This run uses the IHP SG13G2 PDK with a modified .lib file. The gates' delay, capacitance and power values were changed, so the results differ from those of the original IHP SG13G2. The other PDK files (.lef, .gds, wire RC) are unchanged.

===== config.mk =====
export PLATFORM = ihp-sg13g2
export DESIGN_NAME = onehot_stream_encoder
export DESIGN_NICKNAME = d
export VERILOG_FILES = /design/src/rtl/enc_pkg.sv /design/src/rtl/prio_enc8.sv /design/src/rtl/onehot_stream_encoder.sv
export SDC_FILE = /design/constraint.sdc
export NUM_CORES = 1
export LEC_CHECK = 0
export BUFFER_PORTS_ARGS = -buffer_cell sg13g2_buf_1
export CORE_AREA = 20 20 83 86
export DETAILED_ROUTE_END_ITERATION = 10
export DIE_AREA = 0 0 103 106
export HOLD_SLACK_MARGIN = 0.08
export LIB_FILES = /design/modified/sg13g2_stdcell_typ_1p20V_25C.lib
export PLACE_DENSITY = 0.63
export SLEW_MARGIN = 15
export SYNTH_ARGS = -nofsm -noshare
export SYNTH_HDL_FRONTEND = slang
export SYNTH_SLANG_ARGS = --single-unit

===== constraint.sdc =====
create_clock -name i_clk -period 1.1 [get_ports i_clk]
set_input_delay 0.11 -clock i_clk [delete_from_list [all_inputs] [get_ports i_clk]]
set_output_delay 0.11 -clock i_clk [all_outputs]
set_load 0.02 [all_outputs]

===== src/rtl/enc_pkg.sv =====
// Shared state type, default sizing and helpers for the one-hot stream encoder.
package enc_pkg;

  localparam int unsigned ENC_WIDTH  = 8;
  localparam int unsigned ENC_CODE_W = 3;

  typedef enum logic [0:0] {
    IDLE = 1'b0,
    EMIT = 1'b1
  } state_e;

  // True when at most one bit of vec is set.
  function automatic logic is_single(input logic [ENC_WIDTH-1:0] vec);
    return (vec & (vec - ENC_WIDTH'(1))) == '0;
  endfunction

endpackage


===== src/rtl/prio_enc8.sv =====
// Combinational priority encoder: index of the lowest (or highest) set bit plus an any-bit flag.
// Index is 0 when no bit is set.
module prio_enc8
  import enc_pkg::*;
#(
  parameter int unsigned WIDTH     = ENC_WIDTH,
  parameter int unsigned CODE_W    = ENC_CODE_W,
  parameter bit          MSB_FIRST = 1'b0
) (
  input  logic [WIDTH-1:0]  i_vec,
  output logic [CODE_W-1:0] o_idx,
  output logic              o_any
);

  // The last matching assignment wins, so loop direction sets the priority.
  always_comb begin
    o_idx = '0;
    o_any = |i_vec;
    if (MSB_FIRST) begin
      for (int i = 0; i < int'(WIDTH); i++) begin
        if (i_vec[i]) o_idx = CODE_W'(i);
      end
    end else begin
      for (int i = int'(WIDTH) - 1; i >= 0; i--) begin
        if (i_vec[i]) o_idx = CODE_W'(i);
      end
    end
  end

endmodule


===== src/rtl/onehot_stream_encoder.sv =====
// Streams the index code of every set bit of an accepted request vector, one beat per cycle.
// Define ENC_MSB_FIRST_EN to emit the highest set bit first instead of the lowest.
module onehot_stream_encoder
  import enc_pkg::*;
#(
  parameter int unsigned WIDTH  = ENC_WIDTH,
  parameter int unsigned CODE_W = ENC_CODE_W
) (
  input  logic              i_clk,
  input  logic              i_rst,
  input  logic              i_in_valid,
  output logic              o_in_ready,
  input  logic [WIDTH-1:0]  i_in_vec,
  output logic              o_out_valid,
  input  logic              i_out_ready,
  output logic [CODE_W-1:0] o_out_code,
  output logic              o_out_last,
  output logic              o_zero_seen
);

`ifdef ENC_MSB_FIRST_EN
  localparam bit MsbFirst = 1'b1;
`else
  localparam bit MsbFirst = 1'b0;
`endif

  state_e            r_state;
  state_e            w_state_nxt;
  logic [WIDTH-1:0]  r_pending;
  logic [WIDTH-1:0]  w_pending_nxt;
  logic [WIDTH-1:0]  w_sel;
  logic              r_zero_seen;
  logic [CODE_W-1:0] w_idx;
  logic              w_any;
  logic              w_last;
  logic              w_beat;
  logic              w_accept;

  prio_enc8 #(
    .WIDTH    (WIDTH),
    .CODE_W   (CODE_W),
    .MSB_FIRST(MsbFirst)
  ) u_prio (
    .i_vec(r_pending),
    .o_idx(w_idx),
    .o_any(w_any)
  );

  // pending is zero whenever the block is idle, so w_any gates out_last off in IDLE.
  assign w_last      = w_any & is_single(r_pending);
  assign w_sel       = {{(WIDTH-1){1'b0}}, 1'b1} << w_idx;
  assign o_out_valid = (r_state == EMIT);
  assign o_out_code  = w_idx;
  assign o_out_last  = w_last;
  assign o_zero_seen = r_zero_seen;
  assign w_beat      = o_out_valid & i_out_ready;
  assign o_in_ready  = ~i_rst & ((r_state == IDLE) | (w_beat & w_last));
  assign w_accept    = i_in_valid & o_in_ready;

  always_comb begin
    w_pending_nxt = r_pending;
    w_state_nxt   = r_state;
    if (w_beat) begin
      w_pending_nxt = r_pending & ~w_sel;
      if (w_last) w_state_nxt = IDLE;
    end
    // A nonzero vector handed off on the last beat reloads with no bubble.
    if (w_accept && (i_in_vec != '0)) begin
      w_pending_nxt = i_in_vec;
      w_state_nxt   = EMIT;
    end
  end

  always_ff @(posedge i_clk) begin
    if (i_rst) begin
      r_state     <= IDLE;
      r_pending   <= '0;
      r_zero_seen <= 1'b0;
    end else begin
      r_state     <= w_state_nxt;
      r_pending   <= w_pending_nxt;
      r_zero_seen <= w_accept & (i_in_vec == '0);
    end
  end

endmodule


===== ihp-sg13g2_excerpts/config.mk =====
# From ihp-sg13g2/config.mk (excerpt)
# The design's config.mk overrides what is set with ?=.
export DONT_USE_CELLS += \
sg13g2_lgcp_1 \
sg13g2_sighold \
sg13g2_slgcp_1 \
sg13g2_dfrbp_2
export CORE_MARGIN ?= 17.5
export PLACE_DENSITY ?= 0.65
export MIN_ROUTING_LAYER    ?= Metal2
export MAX_ROUTING_LAYER    ?= Metal5

===== ihp-sg13g2_excerpts/tech.lef =====
# From ihp-sg13g2/lef/sg13g2_tech.lef (excerpt)
LAYER Metal2
  TYPE ROUTING ;
  DIRECTION VERTICAL ;
  PITCH 0.48 ;
  WIDTH 0.20 ;
END Metal2
LAYER Metal3
  TYPE ROUTING ;
  DIRECTION HORIZONTAL ;
  PITCH 0.42 ;
  WIDTH 0.20 ;
END Metal3
LAYER Metal4
  TYPE ROUTING ;
  DIRECTION VERTICAL ;
  PITCH 0.48 ;
  WIDTH 0.20 ;
END Metal4
LAYER Metal5
  TYPE ROUTING ;
  DIRECTION HORIZONTAL ;
  PITCH 0.42 ;
  WIDTH 0.20 ;
END Metal5
# From ihp-sg13g2/lef/sg13g2_stdcell.lef (excerpt)
SITE CoreSite
  CLASS CORE ;
  SIZE 0.48 BY 3.78 ;
END CoreSite

===== ihp-sg13g2_excerpts/setRC.tcl =====
# From ihp-sg13g2/setRC.tcl (excerpt)
# kohm/um and pF/um, for estimates until the routed wires are extracted.
set_layer_rc -layer Metal2 -resistance 2.53519E-03 -capacitance 1.69121E-04
set_layer_rc -layer Metal3 -resistance 1.54329E-03 -capacitance 1.82832E-04
set_layer_rc -layer Metal4 -resistance 6.31424E-04 -capacitance 1.66454E-04
set_layer_rc -layer Metal5 -resistance 6.84051E-04 -capacitance 8.57431E-05
set_wire_rc -signal -resistance 2.07259E-03 -capacitance 1.73072E-04
set_wire_rc -clock -resistance 2.48603E-03 -capacitance 1.44812E-04

===== ihp-sg13g2_excerpts/modified/cells.lib =====
/* modified .lib (not the original values) */
/* Excerpt of the modified library that the flow read. It holds, for a selection of cell families,
   the type with the most total area after synthesis of run 1. Some cells of the worst setup path
   after synthesis of run 1 are included. Delay tables are given for some arcs of that path, cut to
   the rows and columns near its slews and loads. Where several tables fit an arc's edges, the
   slowest sets its delay; tables that set no delay on this path are left out. The other tables are
   samples, cut to their first index points. Other cells, attributes and tables are omitted. */
/* /design/modified/sg13g2_stdcell_typ_1p20V_25C.lib (modified) */
library (sg13g2_stdcell_typ_1p20V_25C) {
  delay_model : table_lookup;
  capacitive_load_unit (1,pf);
  leakage_power_unit : "1pW";
  time_unit : "1ns";
  voltage_unit : "1V";
  nom_voltage : 1.2;
  power_lut_template (POWER_7x7ds1) {
    variable_1 : input_transition_time;
    variable_2 : total_output_net_capacitance;
  }
  lu_table_template (TIMING_DELAY_7x7ds1) {
    variable_1 : input_net_transition;
    variable_2 : total_output_net_capacitance;
  }
  power_lut_template (passive_POWER_7x1ds1) {
    variable_1 : input_transition_time;
  }
  cell (sg13g2_a21oi_1) {
    area : 9.072;
    cell_leakage_power : 78.9891;
    pin (Y) {
      direction : "output";
      function : "!((A1*A2)+B1)";
      max_capacitance : 0.3;
    }
    pin (A1) {
      direction : "input";
      capacitance : 0.00220016;
      rise_capacitance : 0.00217972;
      fall_capacitance : 0.0022206;
    }
    pin (A2) {
      direction : "input";
      capacitance : 0.00222613;
      rise_capacitance : 0.00225995;
      fall_capacitance : 0.00219231;
    }
    pin (B1) {
      direction : "input";
      capacitance : 0.00210115;
      rise_capacitance : 0.00215262;
      fall_capacitance : 0.00204969;
    }
  }
  cell (sg13g2_a221oi_1) {
    area : 14.5152;
    pin (Y) {
      direction : "output";
      function : "!((A1*A2)+(B1*B2)+C1)";
      max_capacitance : 0.3;
      timing () {
        related_pin : "B2";
        timing_sense : negative_unate;
        timing_type : combinational;
        when : "(A1 * !A2 * B1 * !C1)";
        cell_rise (TIMING_DELAY_7x7ds1) {
          index_1 ("0.0186, 0.0966");
          index_2 ("0.001, 0.0234, 0.039");
          values ( \
            "0.0976758, 0.279279, 0.404179", \
            "0.124003, 0.307207, 0.43241" \
          );
        }
      }
    }
    pin (A1) {
      direction : "input";
      capacitance : 0.00216558;
      rise_capacitance : 0.00214711;
      fall_capacitance : 0.00218405;
    }
    pin (A2) {
      direction : "input";
      capacitance : 0.0021918;
      rise_capacitance : 0.00222705;
      fall_capacitance : 0.00215656;
    }
    pin (B1) {
      direction : "input";
      capacitance : 0.00213491;
      rise_capacitance : 0.00212883;
      fall_capacitance : 0.00214098;
    }
    pin (B2) {
      direction : "input";
      capacitance : 0.00220503;
      rise_capacitance : 0.00225223;
      fall_capacitance : 0.00215784;
    }
    pin (C1) {
      direction : "input";
      capacitance : 0.00208481;
      rise_capacitance : 0.00214136;
      fall_capacitance : 0.00202825;
    }
  }
  cell (sg13g2_a22oi_1) {
    area : 10.8486;
    pin (Y) {
      direction : "output";
      function : "!((A1*A2)+(B1*B2))";
      max_capacitance : 0.3;
      timing () {
        related_pin : "B1";
        timing_sense : negative_unate;
        timing_type : combinational;
        when : "(A1 * !A2)";
        cell_rise (TIMING_DELAY_7x7ds1) {
          index_1 ("0.0186, 0.0966");
          index_2 ("0.001, 0.0234");
          values ( \
            "0.0518811, 0.172249", \
            "0.0797102, 0.204957" \
          );
        }
      }
    }
    pin (A1) {
      direction : "input";
      capacitance : 0.00226564;
      rise_capacitance : 0.00224882;
      fall_capacitance : 0.00228245;
    }
    pin (A2) {
      direction : "input";
      capacitance : 0.00225985;
      rise_capacitance : 0.00229735;
      fall_capacitance : 0.00222236;
    }
    pin (B1) {
      direction : "input";
      capacitance : 0.00221765;
      rise_capacitance : 0.00231779;
      fall_capacitance : 0.00211751;
    }
    pin (B2) {
      direction : "input";
      capacitance : 0.00220123;
      rise_capacitance : 0.00224752;
      fall_capacitance : 0.00215496;
    }
  }
  cell (sg13g2_and2_1) {
    area : 9.072;
    cell_leakage_power : 67.4289;
    pin (X) {
      direction : "output";
      function : "(A*B)";
      max_capacitance : 0.3;
      timing () {
        related_pin : "A";
        timing_sense : positive_unate;
        timing_type : combinational;
        cell_rise (TIMING_DELAY_7x7ds1) {
          index_1 ("0.0186, 0.0966, 0.174");
          index_2 ("0.001, 0.0234");
          values ( \
            "0.0510491, 0.104013", \
            "0.0758351, 0.129549", \
            "0.0921005, 0.14645" \
          );
        }
      }
    }
    pin (A) {
      direction : "input";
      capacitance : 0.00231373;
      rise_capacitance : 0.00231538;
      fall_capacitance : 0.00231207;
    }
    pin (B) {
      direction : "input";
      capacitance : 0.00230787;
      rise_capacitance : 0.00235644;
      fall_capacitance : 0.00225929;
    }
  }
  cell (sg13g2_buf_4) {
    area : 14.5152;
    cell_leakage_power : 202.412;
    pin (X) {
      direction : "output";
      function : "A";
      max_capacitance : 1.2;
      timing () {
        related_pin : "A";
        timing_sense : positive_unate;
        timing_type : combinational;
        cell_rise (TIMING_DELAY_7x7ds1) {
          index_1 ("0.0186, 0.0966");
          index_2 ("0.001, 0.0936");
          values ( \
            "0.0481866, 0.099601", \
            "0.0765422, 0.128761" \
          );
        }
      }
    }
    pin (A) {
      direction : "input";
      capacitance : 0.003443;
      rise_capacitance : 0.00358906;
      fall_capacitance : 0.00329695;
    }
  }
  cell (sg13g2_dfrbpq_1) {
    area : 48.9888;
    cell_leakage_power : 413.518;
    pin (Q) {
      direction : "output";
      function : "IQ";
      max_capacitance : 0.3;
      timing () {
        related_pin : "CLK";
        timing_sense : non_unate;
        timing_type : rising_edge;
        cell_fall (TIMING_DELAY_7x7ds1) {
          index_1 ("0.0186, 0.0966");
          index_2 ("0.001, 0.0234");
          values ( \
            "0.111085, 0.150565", \
            "0.138164, 0.177734" \
          );
        }
      }
    }
    pin (CLK) {
      direction : "input";
      capacitance : 0.00218805;
      rise_capacitance : 0.00234579;
      fall_capacitance : 0.00200402;
      internal_power () {
        rise_power (passive_POWER_7x1ds1) {
          index_1 ("0.0186, 0.0966, 0.174");
          values ( \
            "0.0148027, 0.0142851, 0.0143204" \
          );
        }
      }
    }
    pin (D) {
      direction : "input";
      capacitance : 0.0011215;
      rise_capacitance : 0.00111353;
      fall_capacitance : 0.00112948;
    }
    pin (RESET_B) {
      direction : "input";
      capacitance : 0.00401846;
      rise_capacitance : 0.00402631;
      fall_capacitance : 0.00401192;
    }
    ff (IQ,IQN) {
      clear : "RESET_B'";
      clocked_on : "CLK";
      next_state : "D";
    }
  }
  cell (sg13g2_inv_1) {
    area : 5.4432;
    cell_leakage_power : 66.1534;
    pin (Y) {
      direction : "output";
      function : "!(A)";
      max_capacitance : 0.3;
      timing () {
        related_pin : "A";
        timing_sense : negative_unate;
        timing_type : combinational;
        cell_rise (TIMING_DELAY_7x7ds1) {
          index_1 ("0.0186, 0.0966");
          index_2 ("0.001, 0.0234");
          values ( \
            "0.0129558, 0.053485", \
            "0.025095, 0.0802488" \
          );
        }
      }
    }
    pin (A) {
      direction : "input";
      capacitance : 0.00278143;
      rise_capacitance : 0.00283162;
      fall_capacitance : 0.00273124;
    }
  }
  cell (sg13g2_mux2_2) {
    area : 19.9584;
    cell_leakage_power : 281.456;
    pin (X) {
      direction : "output";
      function : "(!S*A0)+(S*A1)";
      max_capacitance : 0.6;
      timing () {
        related_pin : "A0";
        timing_sense : positive_unate;
        timing_type : combinational;
        cell_rise (TIMING_DELAY_7x7ds1) {
          index_1 ("0.0186, 0.0966");
          index_2 ("0.001, 0.0468");
          values ( \
            "0.0576073, 0.107368", \
            "0.081721, 0.131768" \
          );
        }
      }
      internal_power () {
        related_pin : "S";
        rise_power (POWER_7x7ds1) {
          index_1 ("0.0186, 0.0966, 0.174");
          index_2 ("0.001, 0.0468, 0.078");
          values ( \
            "0.0118058, 0.012515, 0.0125939", \
            "0.0117758, 0.0124349, 0.0124965", \
            "0.0118298, 0.0122876, 0.0123878" \
          );
        }
      }
    }
    pin (A0) {
      direction : "input";
      capacitance : 0.00180185;
      rise_capacitance : 0.00182751;
      fall_capacitance : 0.00177619;
    }
    pin (A1) {
      direction : "input";
      capacitance : 0.00186893;
      rise_capacitance : 0.00189467;
      fall_capacitance : 0.00184318;
    }
    pin (S) {
      direction : "input";
      capacitance : 0.00327742;
      rise_capacitance : 0.00330759;
      fall_capacitance : 0.00324724;
    }
  }
  cell (sg13g2_nand2_1) {
    area : 7.2576;
    cell_leakage_power : 49.5598;
    pin (Y) {
      direction : "output";
      function : "!(A*B)";
      max_capacitance : 0.3;
    }
    pin (A) {
      direction : "input";
      capacitance : 0.00285707;
      rise_capacitance : 0.00289836;
      fall_capacitance : 0.00281578;
    }
    pin (B) {
      direction : "input";
      capacitance : 0.00294834;
      rise_capacitance : 0.00306507;
      fall_capacitance : 0.0028316;
    }
  }
  cell (sg13g2_nand2_2) {
    area : 10.8864;
    pin (Y) {
      direction : "output";
      function : "!(A*B)";
      max_capacitance : 0.6;
      timing () {
        related_pin : "A";
        timing_sense : negative_unate;
        timing_type : combinational;
        cell_fall (TIMING_DELAY_7x7ds1) {
          index_1 ("0.0186, 0.0966");
          index_2 ("0.001, 0.0468, 0.078");
          values ( \
            "0.0241503, 0.111784, 0.169637", \
            "0.0423379, 0.1478, 0.206356" \
          );
        }
      }
    }
    pin (A) {
      direction : "input";
      capacitance : 0.0055357;
      rise_capacitance : 0.00562738;
      fall_capacitance : 0.00544404;
    }
    pin (B) {
      direction : "input";
      capacitance : 0.005656;
      rise_capacitance : 0.00589279;
      fall_capacitance : 0.00541921;
    }
  }
  cell (sg13g2_nor2_1) {
    area : 7.2576;
    cell_leakage_power : 58.8757;
    pin (Y) {
      direction : "output";
      function : "!(A+B)";
      max_capacitance : 0.3;
    }
    pin (A) {
      direction : "input";
      capacitance : 0.00197644;
      rise_capacitance : 0.00195792;
      fall_capacitance : 0.00199497;
    }
    pin (B) {
      direction : "input";
      capacitance : 0.00189739;
      rise_capacitance : 0.0019453;
      fall_capacitance : 0.00184947;
    }
  }
  cell (sg13g2_nor4_2) {
    area : 21.7728;
    pin (Y) {
      direction : "output";
      function : "!(A+B+C+D)";
      max_capacitance : 0.6;
      timing () {
        related_pin : "C";
        timing_sense : negative_unate;
        timing_type : combinational;
        cell_rise (TIMING_DELAY_7x7ds1) {
          index_1 ("0.0186, 0.0966");
          index_2 ("0.001, 0.0468, 0.078");
          values ( \
            "0.061298, 0.245559, 0.369135", \
            "0.0771606, 0.263061, 0.387011" \
          );
        }
      }
    }
    pin (A) {
      direction : "input";
      capacitance : 0.00374327;
      rise_capacitance : 0.00370003;
      fall_capacitance : 0.00378651;
    }
    pin (B) {
      direction : "input";
      capacitance : 0.00371615;
      rise_capacitance : 0.00370488;
      fall_capacitance : 0.00372742;
    }
    pin (C) {
      direction : "input";
      capacitance : 0.00368684;
      rise_capacitance : 0.0037051;
      fall_capacitance : 0.00366858;
    }
    pin (D) {
      direction : "input";
      capacitance : 0.00359708;
      rise_capacitance : 0.00371714;
      fall_capacitance : 0.00347702;
    }
  }
  cell (sg13g2_o21ai_1) {
    area : 9.072;
    cell_leakage_power : 75.984;
    pin (Y) {
      direction : "output";
      function : "!((A1+A2)*B1)";
      max_capacitance : 0.3;
      timing () {
        related_pin : "A1";
        timing_sense : negative_unate;
        timing_type : combinational;
        cell_rise (TIMING_DELAY_7x7ds1) {
          index_1 ("0.0186, 0.0966, 0.174");
          index_2 ("0.001, 0.0234, 0.039");
          values ( \
            "0.0387681, 0.129704, 0.191971", \
            "0.055302, 0.148499, 0.21093", \
            "0.0660527, 0.164584, 0.227243" \
          );
        }
      }
      internal_power () {
        related_pin : "B1";
        rise_power (POWER_7x7ds1) {
          index_1 ("0.0186, 0.0966");
          index_2 ("0.001, 0.0234, 0.039");
          values ( \
            "0.00198506, 0.00258703, 0.00257809", \
            "0.00180529, 0.00231037, 0.00235605" \
          );
        }
      }
    }
    pin (A1) {
      direction : "input";
      capacitance : 0.00310183;
      rise_capacitance : 0.00318705;
      fall_capacitance : 0.00301661;
    }
    pin (A2) {
      direction : "input";
      capacitance : 0.00307335;
      rise_capacitance : 0.00324534;
      fall_capacitance : 0.00290137;
    }
    pin (B1) {
      direction : "input";
      capacitance : 0.00295286;
      rise_capacitance : 0.00303565;
      fall_capacitance : 0.00287007;
    }
  }
  cell (sg13g2_or4_1) {
    area : 14.5152;
    cell_leakage_power : 104.252;
    pin (X) {
      direction : "output";
      function : "(A+B+C+D)";
      max_capacitance : 0.3;
      timing () {
        related_pin : "C";
        timing_sense : positive_unate;
        timing_type : combinational;
        cell_fall (TIMING_DELAY_7x7ds1) {
          index_1 ("0.0186, 0.0966");
          index_2 ("0.001, 0.0234, 0.039");
          values ( \
            "0.144627, 0.220003, 0.256365", \
            "0.166923, 0.242854, 0.279068" \
          );
        }
      }
    }
    pin (A) {
      direction : "input";
      capacitance : 0.00245846;
      rise_capacitance : 0.00247097;
      fall_capacitance : 0.00244595;
    }
    pin (B) {
      direction : "input";
      capacitance : 0.00237229;
      rise_capacitance : 0.00240564;
      fall_capacitance : 0.00233896;
    }
    pin (C) {
      direction : "input";
      capacitance : 0.00234117;
      rise_capacitance : 0.0023896;
      fall_capacitance : 0.00229275;
    }
    pin (D) {
      direction : "input";
      capacitance : 0.00226318;
      rise_capacitance : 0.00236224;
      fall_capacitance : 0.00216411;
    }
  }
  cell (sg13g2_tiehi) {
    area : 7.2576;
    cell_leakage_power : 55.1628;
    pin (L_HI) {
      direction : "output";
      function : "1";
    }
  }
  cell (sg13g2_xor2_1) {
    area : 14.5152;
    cell_leakage_power : 157.094;
    pin (X) {
      direction : "output";
      function : "(A^B)";
      max_capacitance : 0.3;
      timing () {
        related_pin : "A";
        timing_sense : non_unate;
        timing_type : combinational;
        cell_rise (TIMING_DELAY_7x7ds1) {
          index_1 ("0.0186, 0.0966");
          index_2 ("0.001, 0.0234, 0.039");
          values ( \
            "0.0552026, 0.179227, 0.264171", \
            "0.0820992, 0.210341, 0.295561" \
          );
        }
      }
    }
    pin (A) {
      direction : "input";
      capacitance : 0.00511329;
      rise_capacitance : 0.00517415;
      fall_capacitance : 0.00505242;
    }
    pin (B) {
      direction : "input";
      capacitance : 0.00457069;
      rise_capacitance : 0.00464293;
      fall_capacitance : 0.00449846;
    }
  }
}

# results with the modified .lib
; Yosys cells after proc, flatten, opt, wreduce, memory -nomap -nowiden
; Index checks and enable logic that the tools add are counted.
[word_totals]
mem_count = 0
out_inout_bits = 7
reg_bits = 10
mem_bits_ro = 0
in_bits = 12
ramBits = 0
latchBits = 0
[op_classes]
reduce_logical = 8
n_bitwise = 12
n_mux = 13
div = 0
shifts = 1
n_addsub = 1
eq_ne = 0
n_mul = 0
magnitude_cmp = 0
[op_table]
columns = cell, n
row1 = $mux W3, 8
row2 = $and A8 B8 Y8, 2
row3 = $logic_not A8 Y1, 2
row4 = $mux W8, 2
row5 = $not A8 Y8, 1
row6 = $reduce_bool A8 Y1, 1
row7 = $reduce_or A8 Y1, 1
row8 = $shl A1 B3 Y8 const A, 1
row9 = $sub A8 B1 Y8 const B, 1
row10 = $and A1 B1 Y1, 6
row11 = $reduce_bool A2 Y1, 2
row12 = $mux W1, 3
row13 = $not A1 Y1, 2
row14 = $reduce_and A2 Y1, 1
row15 = $logic_and A1 B1 Y1, 1
row16 = $or A1 B1 Y1, 1

; Logic depth before layout (Yosys ltp)
; Gate-level depths: netlist of run 1.
[logic_depth]
depth_word = 13
depth_mapped = 7
ltp_nobuf = 6

; Modules after synthesis
; A second synthesis of run 1 with hierarchy kept.
[hier_totals]
hier_cells = 97
area_unflattened_um2 = 1311.8
[by_module_without_submodules]
columns = module, instances, area_per_inst_um2, cells_each, seq_area_each_um2
row1 = onehot_stream_encoder, 1, 1157.6, 81, 489.9
row2 = prio_enc8, 1, 154.2, 16, 0.0

; Least setup slack after synthesis of run 1
; OpenSTA, ideal clock, no wires.
[synth_timing]
path_kind = reg-to-reg
startpoint = register r_pending[0]
endpoint = register r_pending[7]
path_stages_with_launch = 8
setup_time_ns = 0.097
arrival_time_ns = 0.710
slack_ns = 0.293
period_less_slack_ns = 0.807
path_buffers = 1
path_cell_list = dfrbpq_1 -> or4_1 -> nor4_2 -> nor4_1 -> a22oi_1 -> buf_4 -> nand2_2 -> a221oi_1
[synth_via]
elab_chain_len = 10
[synth_lines]
columns = item, line_no
row1 = "start, declared", onehot_stream_encoder.sv:29  ; logic [WIDTH-1:0] r_pending;
row2 = "start signal, assigned", onehot_stream_encoder.sv:81  ; r_pending <= w_pending_nxt;
row3 = $sub A8 B1 Y8, enc_pkg.sv:14  ; return (vec & (vec - ENC_WIDTH'(1))) == '0;
row4 = $and A8 B8 Y8, enc_pkg.sv:14
row5 = $logic_not A8 Y1, enc_pkg.sv:14
row6 = $and A1 B1 Y1, onehot_stream_encoder.sv:50  ; assign w_last = w_any & is_single(r_pending);
row7 = $and A1 B1 Y1, onehot_stream_encoder.sv:57  ; assign o_in_ready = ~i_rst & ((r_state == IDLE) | (w_beat & w_last));
row8 = $or A1 B1 Y1, onehot_stream_encoder.sv:57
row9 = $and A1 B1 Y1, onehot_stream_encoder.sv:57
row10 = $and A1 B1 Y1, onehot_stream_encoder.sv:58  ; assign w_accept = i_in_valid & o_in_ready;
row11 = $logic_and A1 B1 Y1, onehot_stream_encoder.sv:68  ; if (w_accept && (i_in_vec != '0)) begin
row12 = $mux W8 or $reduce_bool A2 Y1 (tied branches), --
; Parallel ways exist; a longest one is shown, timed or not. The select of a mux whose other input is x is not followed.
; A chain may end at the register's enable or synchronous reset.

; Worst setup path after layout of run 1
[layout_timing]
startpoint = register r_pending[2]
endpoint = output port o_in_ready
[layout_via]
elab_chain_len = 7
[layout_lines]
columns = item, line_no
row1 = $sub A8 B1 Y8, enc_pkg.sv:14
row2 = $and A8 B8 Y8, enc_pkg.sv:14
row3 = $logic_not A8 Y1, enc_pkg.sv:14
row4 = $and A1 B1 Y1 (*), onehot_stream_encoder.sv:50
row5 = $and A1 B1 Y1 (*), onehot_stream_encoder.sv:57
row6 = $or A1 B1 Y1 (*), onehot_stream_encoder.sv:57
row7 = $and A1 B1 Y1 (*), onehot_stream_encoder.sv:57
row8 = "end, declared", onehot_stream_encoder.sv:12  ; output logic o_in_ready,
; Every way passes the cells marked *; elsewhere a longest branch is shown, timed or not.

; The excerpt's cells in the synthesized netlist of run 1
[synth_cells_by_type]
columns = lib_cell, n, total_area_um2
row1 = dfrbpq_1, 10, 489.9
row2 = o21ai_1, 12, 108.9
row3 = mux2_2, 4, 79.8
row4 = nor2_1, 10, 72.6
row5 = inv_1, 11, 59.9
row6 = a21oi_1, 6, 54.4
row7 = nand2_1, 6, 43.5
row8 = or4_1, 3, 43.5
row9 = a221oi_1, 2, 29.0
row10 = nor4_2, 1, 21.8
row11 = buf_4, 1, 14.5
row12 = xor2_1, 1, 14.5
row13 = nand2_2, 1, 10.9
row14 = a22oi_1, 1, 10.8
row15 = and2_1, 1, 9.1
row16 = tiehi, 1, 7.3
row17 = other types (8), 19, 186.9
row18 = total, 90, 1257.3

; Slew, load and delay along the worst setup path after synthesis of run 1
; OpenSTA, ideal clock, no wires.
[synth_launch]
path_kind = reg-to-reg
launch_clock_arrival_ns = 0.0000
[synth_arcs]
columns = lib_cell, pins, edges, in_slew_ns, load_pF, arc_delay_ns, out_arrival_ns
row1 = dfrbpq_1, CLK to Q, rise to fall, 0.0000, 0.0207, 0.1394, 0.1394
row2 = or4_1, C to X, fall to fall, 0.0512, 0.0057, 0.1699, 0.3093
row3 = nor4_2, C to Y, fall to rise, 0.0442, 0.0058, 0.0860, 0.3953
row4 = nor4_1, C to Y, rise to fall, 0.0757, 0.0021, 0.0364, 0.4317
row5 = a22oi_1, B1 to Y, fall to rise, 0.0230, 0.0036, 0.0674, 0.4991
row6 = buf_4, A to X, rise to rise, 0.0646, 0.0316, 0.0820, 0.5811
row7 = nand2_2, A to Y, rise to fall, 0.0337, 0.0022, 0.0300, 0.6111
row8 = a221oi_1, B2 to Y, fall to rise, 0.0196, 0.0011, 0.0989, 0.7100
[synth_path_end]
arrival_time_ns = 0.7100
required_ns = 1.0034
slack_ns = 0.2934

# results with the modified .lib
==> impl_metrics.ini, run 1 <==
[floorplanning]
dieArea_um2 = 10900
die_y_um = 106
rows = 16
core_area_um2 = 3770
fp.dieW_um = 103
start_util_pct = 33.3
tap_cells = 0
ios = 19

[power_and_ir_drop]
seq_power_share_pct = 67.3
intPower_mw = 0.878
power.density_nw_per_um2 = 744
clockPowerShare_pct = 10.3
swShare_pct = 21.0
combPwrFrac_pct = 22.4
power_leakage_nw = 133
p_sw_mw = 0.233
ir_drop_mv = 4.55

[cts]
numCtsBuffers = 3
cts_setup_buffers = 0
cts-root-buf = buf_2
cts.sinks = 10
insertion_delay_ns = 0.10
clockBufferDepth = 2
clkTransAtPathRegs_ns = 0.04
htree_levels = 1
cts_tree = done

[grt]
antenna_found_initial = 0
grt_pass1_wl_mm = 4.25
grt_max_degree = 9
grt_overflow_total = 0
gr-usage-all-layers_pct = 3.62
grt_pass1_vias = 706

[setup_path]
crit_path_cell_trace = or4_1 -> nor4_2 -> nor3_1 -> a21o_1 -> and2_1 -> buf_1
crit_path_top_delay_cell = or4_1
reg2reg_from = r_pending[2]
crit_type = reg -> out
r2r_cells = 7
rrSetupSlack_ns = 0.12
required_ns = 0.99
cp-start-kind = flop
reg2reg_to = r_pending[7]
crit_arrival_ns = 0.91
end_kind = primary output
cp_max_fo = 5
crit_path_max_incr_delay_ns = 0.21

[yosys]
syn_inst = 90
yosys_register_bits = 10
ys_warn_count = 1
synth.distinct_cells = 24
synthTopCellsByArea = dfrbpq_1 (39%), o21ai_1 (8.7%), mux2_2 (6.3%)
synth-seq-area-share_pct = 39.0
dominantRegCellSynth = dfrbpq_1
synth_top_area_share_pct = 39.0
avgSynthCellArea_um2 = 14.0
syn-cell-area_um2 = 1260
yosys.area.top_type = dfrbpq_1

[layout]
n_fill_cell = 266
final_nets = 136
utilization_pct = 39.6
stdcell_area_um2 = 1490
multi_input_area_um2 = 691
area_growth_syn_to_layout_pct = 18.8
drive_above_1_share_pct = 8.20
seq_area_um2 = 490
num_antenna_cells = 0

[timing]
fin_skew_ns = 0.00163
layout_min_cycle_time_ns = 1.02
finalSetupViolations = 0
drv_slew = 0
fin_crit_sh_pct = 92.3
hold_viol = 0
setup-tns-final_ns = 0
rsz0062_at_grt = no
fmax_ghz = 0.985
worst_pin_slew_ns = 0.155
max_slew_margin_pct = 93.8
drv_fanout = 0

[status]
status = finished clean

[drt]
viasPerCell = 5.72
via_count = 698
wire_per_inst_um = 22.1
drt_iter0_markers = 56
drc = 0
drt_wl_total_mm = 2.69
drt_first_pass_iters = 4
ant_nets = 0

[run]
maxCapViolations = 0

[placement]
place_congestion = 0.483
port_buffers = 18
dp_hpwl_mm = 2.30
dpl_cell_area_um2 = 1460

[worst_hold_path]
holdCritStartpoint = i_in_vec[4]
hp-class = in -> reg
whs_endpoint = r_pending[4]
hold_depth = 3
## cell usage after synthesis (all sizes together), types with 2 or more instances
| master | instances |
|---|---|
| nor3 | 4 |
| nand4 | 3 |
| a21oi | 6 |
| nor2b | 4 |
| o21ai | 12 |
| mux2 | 4 |
| a221oi | 2 |
| nand2 | 7 |
| nand3 | 2 |
| inv | 11 |
| or4 | 3 |
| dfrbpq | 10 |
| nor4 | 4 |
| nor2 | 10 |
## worst max-delay path by stage
stage | start | endpoint | slack (ns)
after floorplan | r_pending[0] | r_pending[7] | 0.29
after global placement | r_pending[2] | r_pending[7] | 0.20
after detailed placement | r_pending[2] | r_pending[7] | 0.14
after CTS | r_pending[2] | o_in_ready | 0.07
after global routing | r_pending[2] | o_in_ready | 0.02
final | r_pending[2] | o_in_ready | 0.08
## timing repair
action	in CTS	in global routing
setup endpoints to repair	0	1
resized for setup	0	1
hold buffers	0	0
## layout make-up
class                           count  area share, %
Multi-Input combinational cell     67           46.3
Sequential cell                    10           32.8
Timing Repair Buffer               21           10.2
Tie cell                           10           4.86
Inverter                           11           4.01
Clock buffer                        3           1.82
## state kept, by name (all words and copies together) (netlist names)
register,count
r_pending,8
o_out_valid,1
o_zero_seen,1
## power by group through the flow
stage                     Combinational [mW]  Clock [mW]  Sequential, mW
final                                  0.249       0.114           0.748
after global routing                   0.281       0.133           0.751
after CTS                              0.249       0.122           0.747
after detailed placement               0.248           0           0.754
after global placement                 0.243           0           0.753
after floorplan                        0.176           0           0.747
## cell families (layout without fill, tap and decap cells)
logic type	after synthesis	after routing	share of synthesized area (%)
simple gates	40	40	29.9
compound gates	22	22	17.2
xor+xnor	1	1	1.15
mux	4	4	6.35
buf+inv	12	35	5.92
flops	10	10	39.0
other cells	1	10	0.577
## critical path: cells and delay by family, from the launching register on
kind / cells / cell delay (ns)
AOI/OAI and AO/OA: 1 / 0.13
DFF: 1 / 0.15
and+or+nand+nor: 4 / 0.45
buffers and inverters: 1 / 0.07
## placed cells by master, fill, tap and decap left out, types with 3 or more instances in the layout
cell / count
a21oi_1: 5
dfrbpq_1: 10
inv_1: 11
buf_2: 3
nand2_1: 6
o21ai_1: 12
nor4_1: 3
or4_1: 3
nor2_1: 10
nor2b_1: 4
tiehi: 10
mux2_2: 4
nand4_1: 3
nor3_1: 4
buf_1: 21
## metal layers
metal	part of all wire, %	wire length [µm]	vias to the layer above	track usage (%)
Metal1	-	-	380	-
Metal2	56	1510	301	9.89
Metal3	40	1090	17	5.30
Metal4	3.4	91	0	0
Metal5	0	0	-	0
## through the flow
step / worst slack [ns] / hold WS, ns / cells / power (mW)
floorplan: 0.293 / 0.150 / 99 / 0.923
CTS: 0.0718 / 0.116 / 122 / 1.12
detailed placement: 0.141 / 0.227 / 119 / 1.00
finish: 0.0846 / 0.122 / 122 / 1.11
global placement: 0.195 / 0.225 / 119 / 0.996
global route: 0.0177 / 0.123 / 122 / 1.17
Power figures use the tool's default switching activity.
==> run 2: changes to the inputs <==
Settings changed: PLACE_DENSITY 0.63 to default, PLACE_DENSITY_LB_ADDON from default to 0.15, RECOVER_POWER from default to 25.
# results with the modified .lib
==> run 2 against run 1 <==
  * Core utilization unchanged
  * Die area unchanged
  * Total power increased by 0.10%
  * Count of clock-buffer cells in the layout unchanged
  * Clock skew increased by 0.0020 ns
  * Largest power group unchanged
  * Clock power about the same
  * Fmax about the same
  * Flip-flop and latch count unchanged
  * Final cell count unchanged
==> impl_metrics.ini, run 2 (same netlist as run 1, synthesis figures left out) <==
[drt]
ant_nets = 0
wire_per_inst_um = 21.8
via_count = 713
drc = 0
viasPerCell = 5.84
route.metal3.wl_mm = 1.17
drt_iter0_markers = 79
drt_wl_total_mm = 2.66
routed-wl-metal4_um = 82
drt_first_pass_iters = 4
wl_metal2_mm = 1.40

[power_and_ir_drop]
combPwrFrac_pct = 22.5
swShare_pct = 21.1
power.density_nw_per_um2 = 745
seq_power_share_pct = 67.1
intPower_mw = 0.878
clockPowerShare_pct = 10.4
ir_drop_mv = 3.01
p_sw_mw = 0.234
power_leakage_nw = 134

[cts]
cts-root-buf = buf_2
cts_tree = done
insertion_delay_ns = 0.10
clkTransAtPathRegs_ns = 0.04
clockBufferDepth = 2
cts.sinks = 10
numCtsBuffers = 3
htree_levels = 1
cts_setup_buffers = 0

[floorplanning]
core_area_um2 = 3770
start_util_pct = 33.3
tap_cells = 0
dieArea_um2 = 10900
die_y_um = 106
ios = 19
fp.dieW_um = 103
rows = 16

[setup_path]
end_kind = primary output
reg2reg_to = r_pending[7]
cp_max_fo = 8
crit_arrival_ns = 0.90
crit_type = reg -> out
r2r_cells = 8
rrSetupSlack_ns = 0.16
reg2reg_from = r_pending[0]
cp-start-kind = flop
required_ns = 0.99

[grt]
grt_pass1_vias = 735
gr-usage-all-layers_pct = 3.56
grt_pass1_wl_mm = 4.23
antenna_found_initial = 0
grt_max_degree = 9
grt_overflow_total = 0

[placement]
place_congestion = 0.491
dp_hpwl_mm = 2.24
placed_cells = 119
port_buffers = 18

[timing]
fin_crit_sh_pct = 92.2
setup-tns-final_ns = 0
drv_fanout = 0
layout_min_cycle_time_ns = 1.01
max_slew_margin_pct = 94.4
fmax_ghz = 0.986
worst_pin_slew_ns = 0.140
drv_slew = 0
finalSetupViolations = 0
hold_viol = 0
rsz0062_at_grt = no
fin_skew_ns = 0.00365

[worst_hold_path]
hold_depth = 3
hp-class = in -> reg
holdCritStartpoint = i_in_vec[4]
whs_endpoint = r_pending[4]

[layout]
largest_register_ffs = 8
final_nets = 136
final_common_cell = buf_1
num_antenna_cells = 0
largest_register = r_pending
final_cell_mix = buf_1 (21), o21ai_1 (12), inv_1 (11)
final_cells = 122
area_growth_syn_to_layout_pct = 18.8
drive_above_1_share_pct = 8.20

[status]
status = finished clean

[run]
maxCapViolations = 0
-- run 2: power groups by stage --
stage	Clock (mW)	Sequential (mW)	Combinational [mW]
2_1_floorplan	0	0.747	0.176
3_3_place_gp	0	0.753	0.246
3_5_place_dp	0	0.753	0.247
4_1_cts	0.120	0.746	0.248
5_1_grt	0.133	0.750	0.278
6_report	0.116	0.746	0.250
-- run 2: timing repair --
action                                  in CTS  in global routing
endpoints found under the setup margin       0                  1
resized for setup                            0                  1
hold buffers                                 0                  0
-- run 2: worst max-delay path by stage --
stage                              end         start
final                       o_in_ready  r_pending[0]
after global routing        o_in_ready  r_pending[0]
after floorplan           r_pending[7]  r_pending[0]
after detailed placement  r_pending[7]  r_pending[0]
after CTS                   o_in_ready  r_pending[0]
after global placement    r_pending[7]  r_pending[0]
-- run 2: area by class of cell --
| type | count | area (µm²) |
|---|---|---|
| inverters | 11 | 59.9 |
| fillers | 256 | 2280 |
| repair buffers | 21 | 152 |
| flip-flops and latches | 10 | 490 |
| clock buffers | 3 | 27.2 |
| tie cells | 10 | 72.6 |
| multi-input cells | 67 | 691 |
-- run 2: worst max-delay path, cell delays in order (launching register included) --
cell	delay, ns
dfrbpq_1	0.12
buf_1	0.08
nor4_1	0.14
a21oi_2	0.09
nor3_1	0.07
a21o_1	0.13
and2_1	0.08
buf_1	0.08
-- run 2: metal layers --
| metal | vias up | part of all wire (%) | GRT usage [%] |
|---|---|---|---|
| Metal1 | 379 | - | - |
| Metal2 | 320 | 53 | 9.15 |
| Metal3 | 14 | 44 | 5.53 |
| Metal4 | 0 | 3.1 | 0.138 |
| Metal5 | - | 0 | 0 |
-- run 2: through the flow --
stage	utilization, %	hold slack [ns]	total power, mW	instance area (µm²)	setup WS [ns]
finish	39.6	0.115	1.11	1490	0.0855
global route	39.6	0.112	1.16	1490	0.00626
CTS	39.4	0.114	1.11	1490	0.0696
detailed placement	38.7	0.223	1.00	1460	0.177
global placement	38.7	0.218	0.999	1460	0.161
floorplan	-	0.150	0.923	1320	0.293
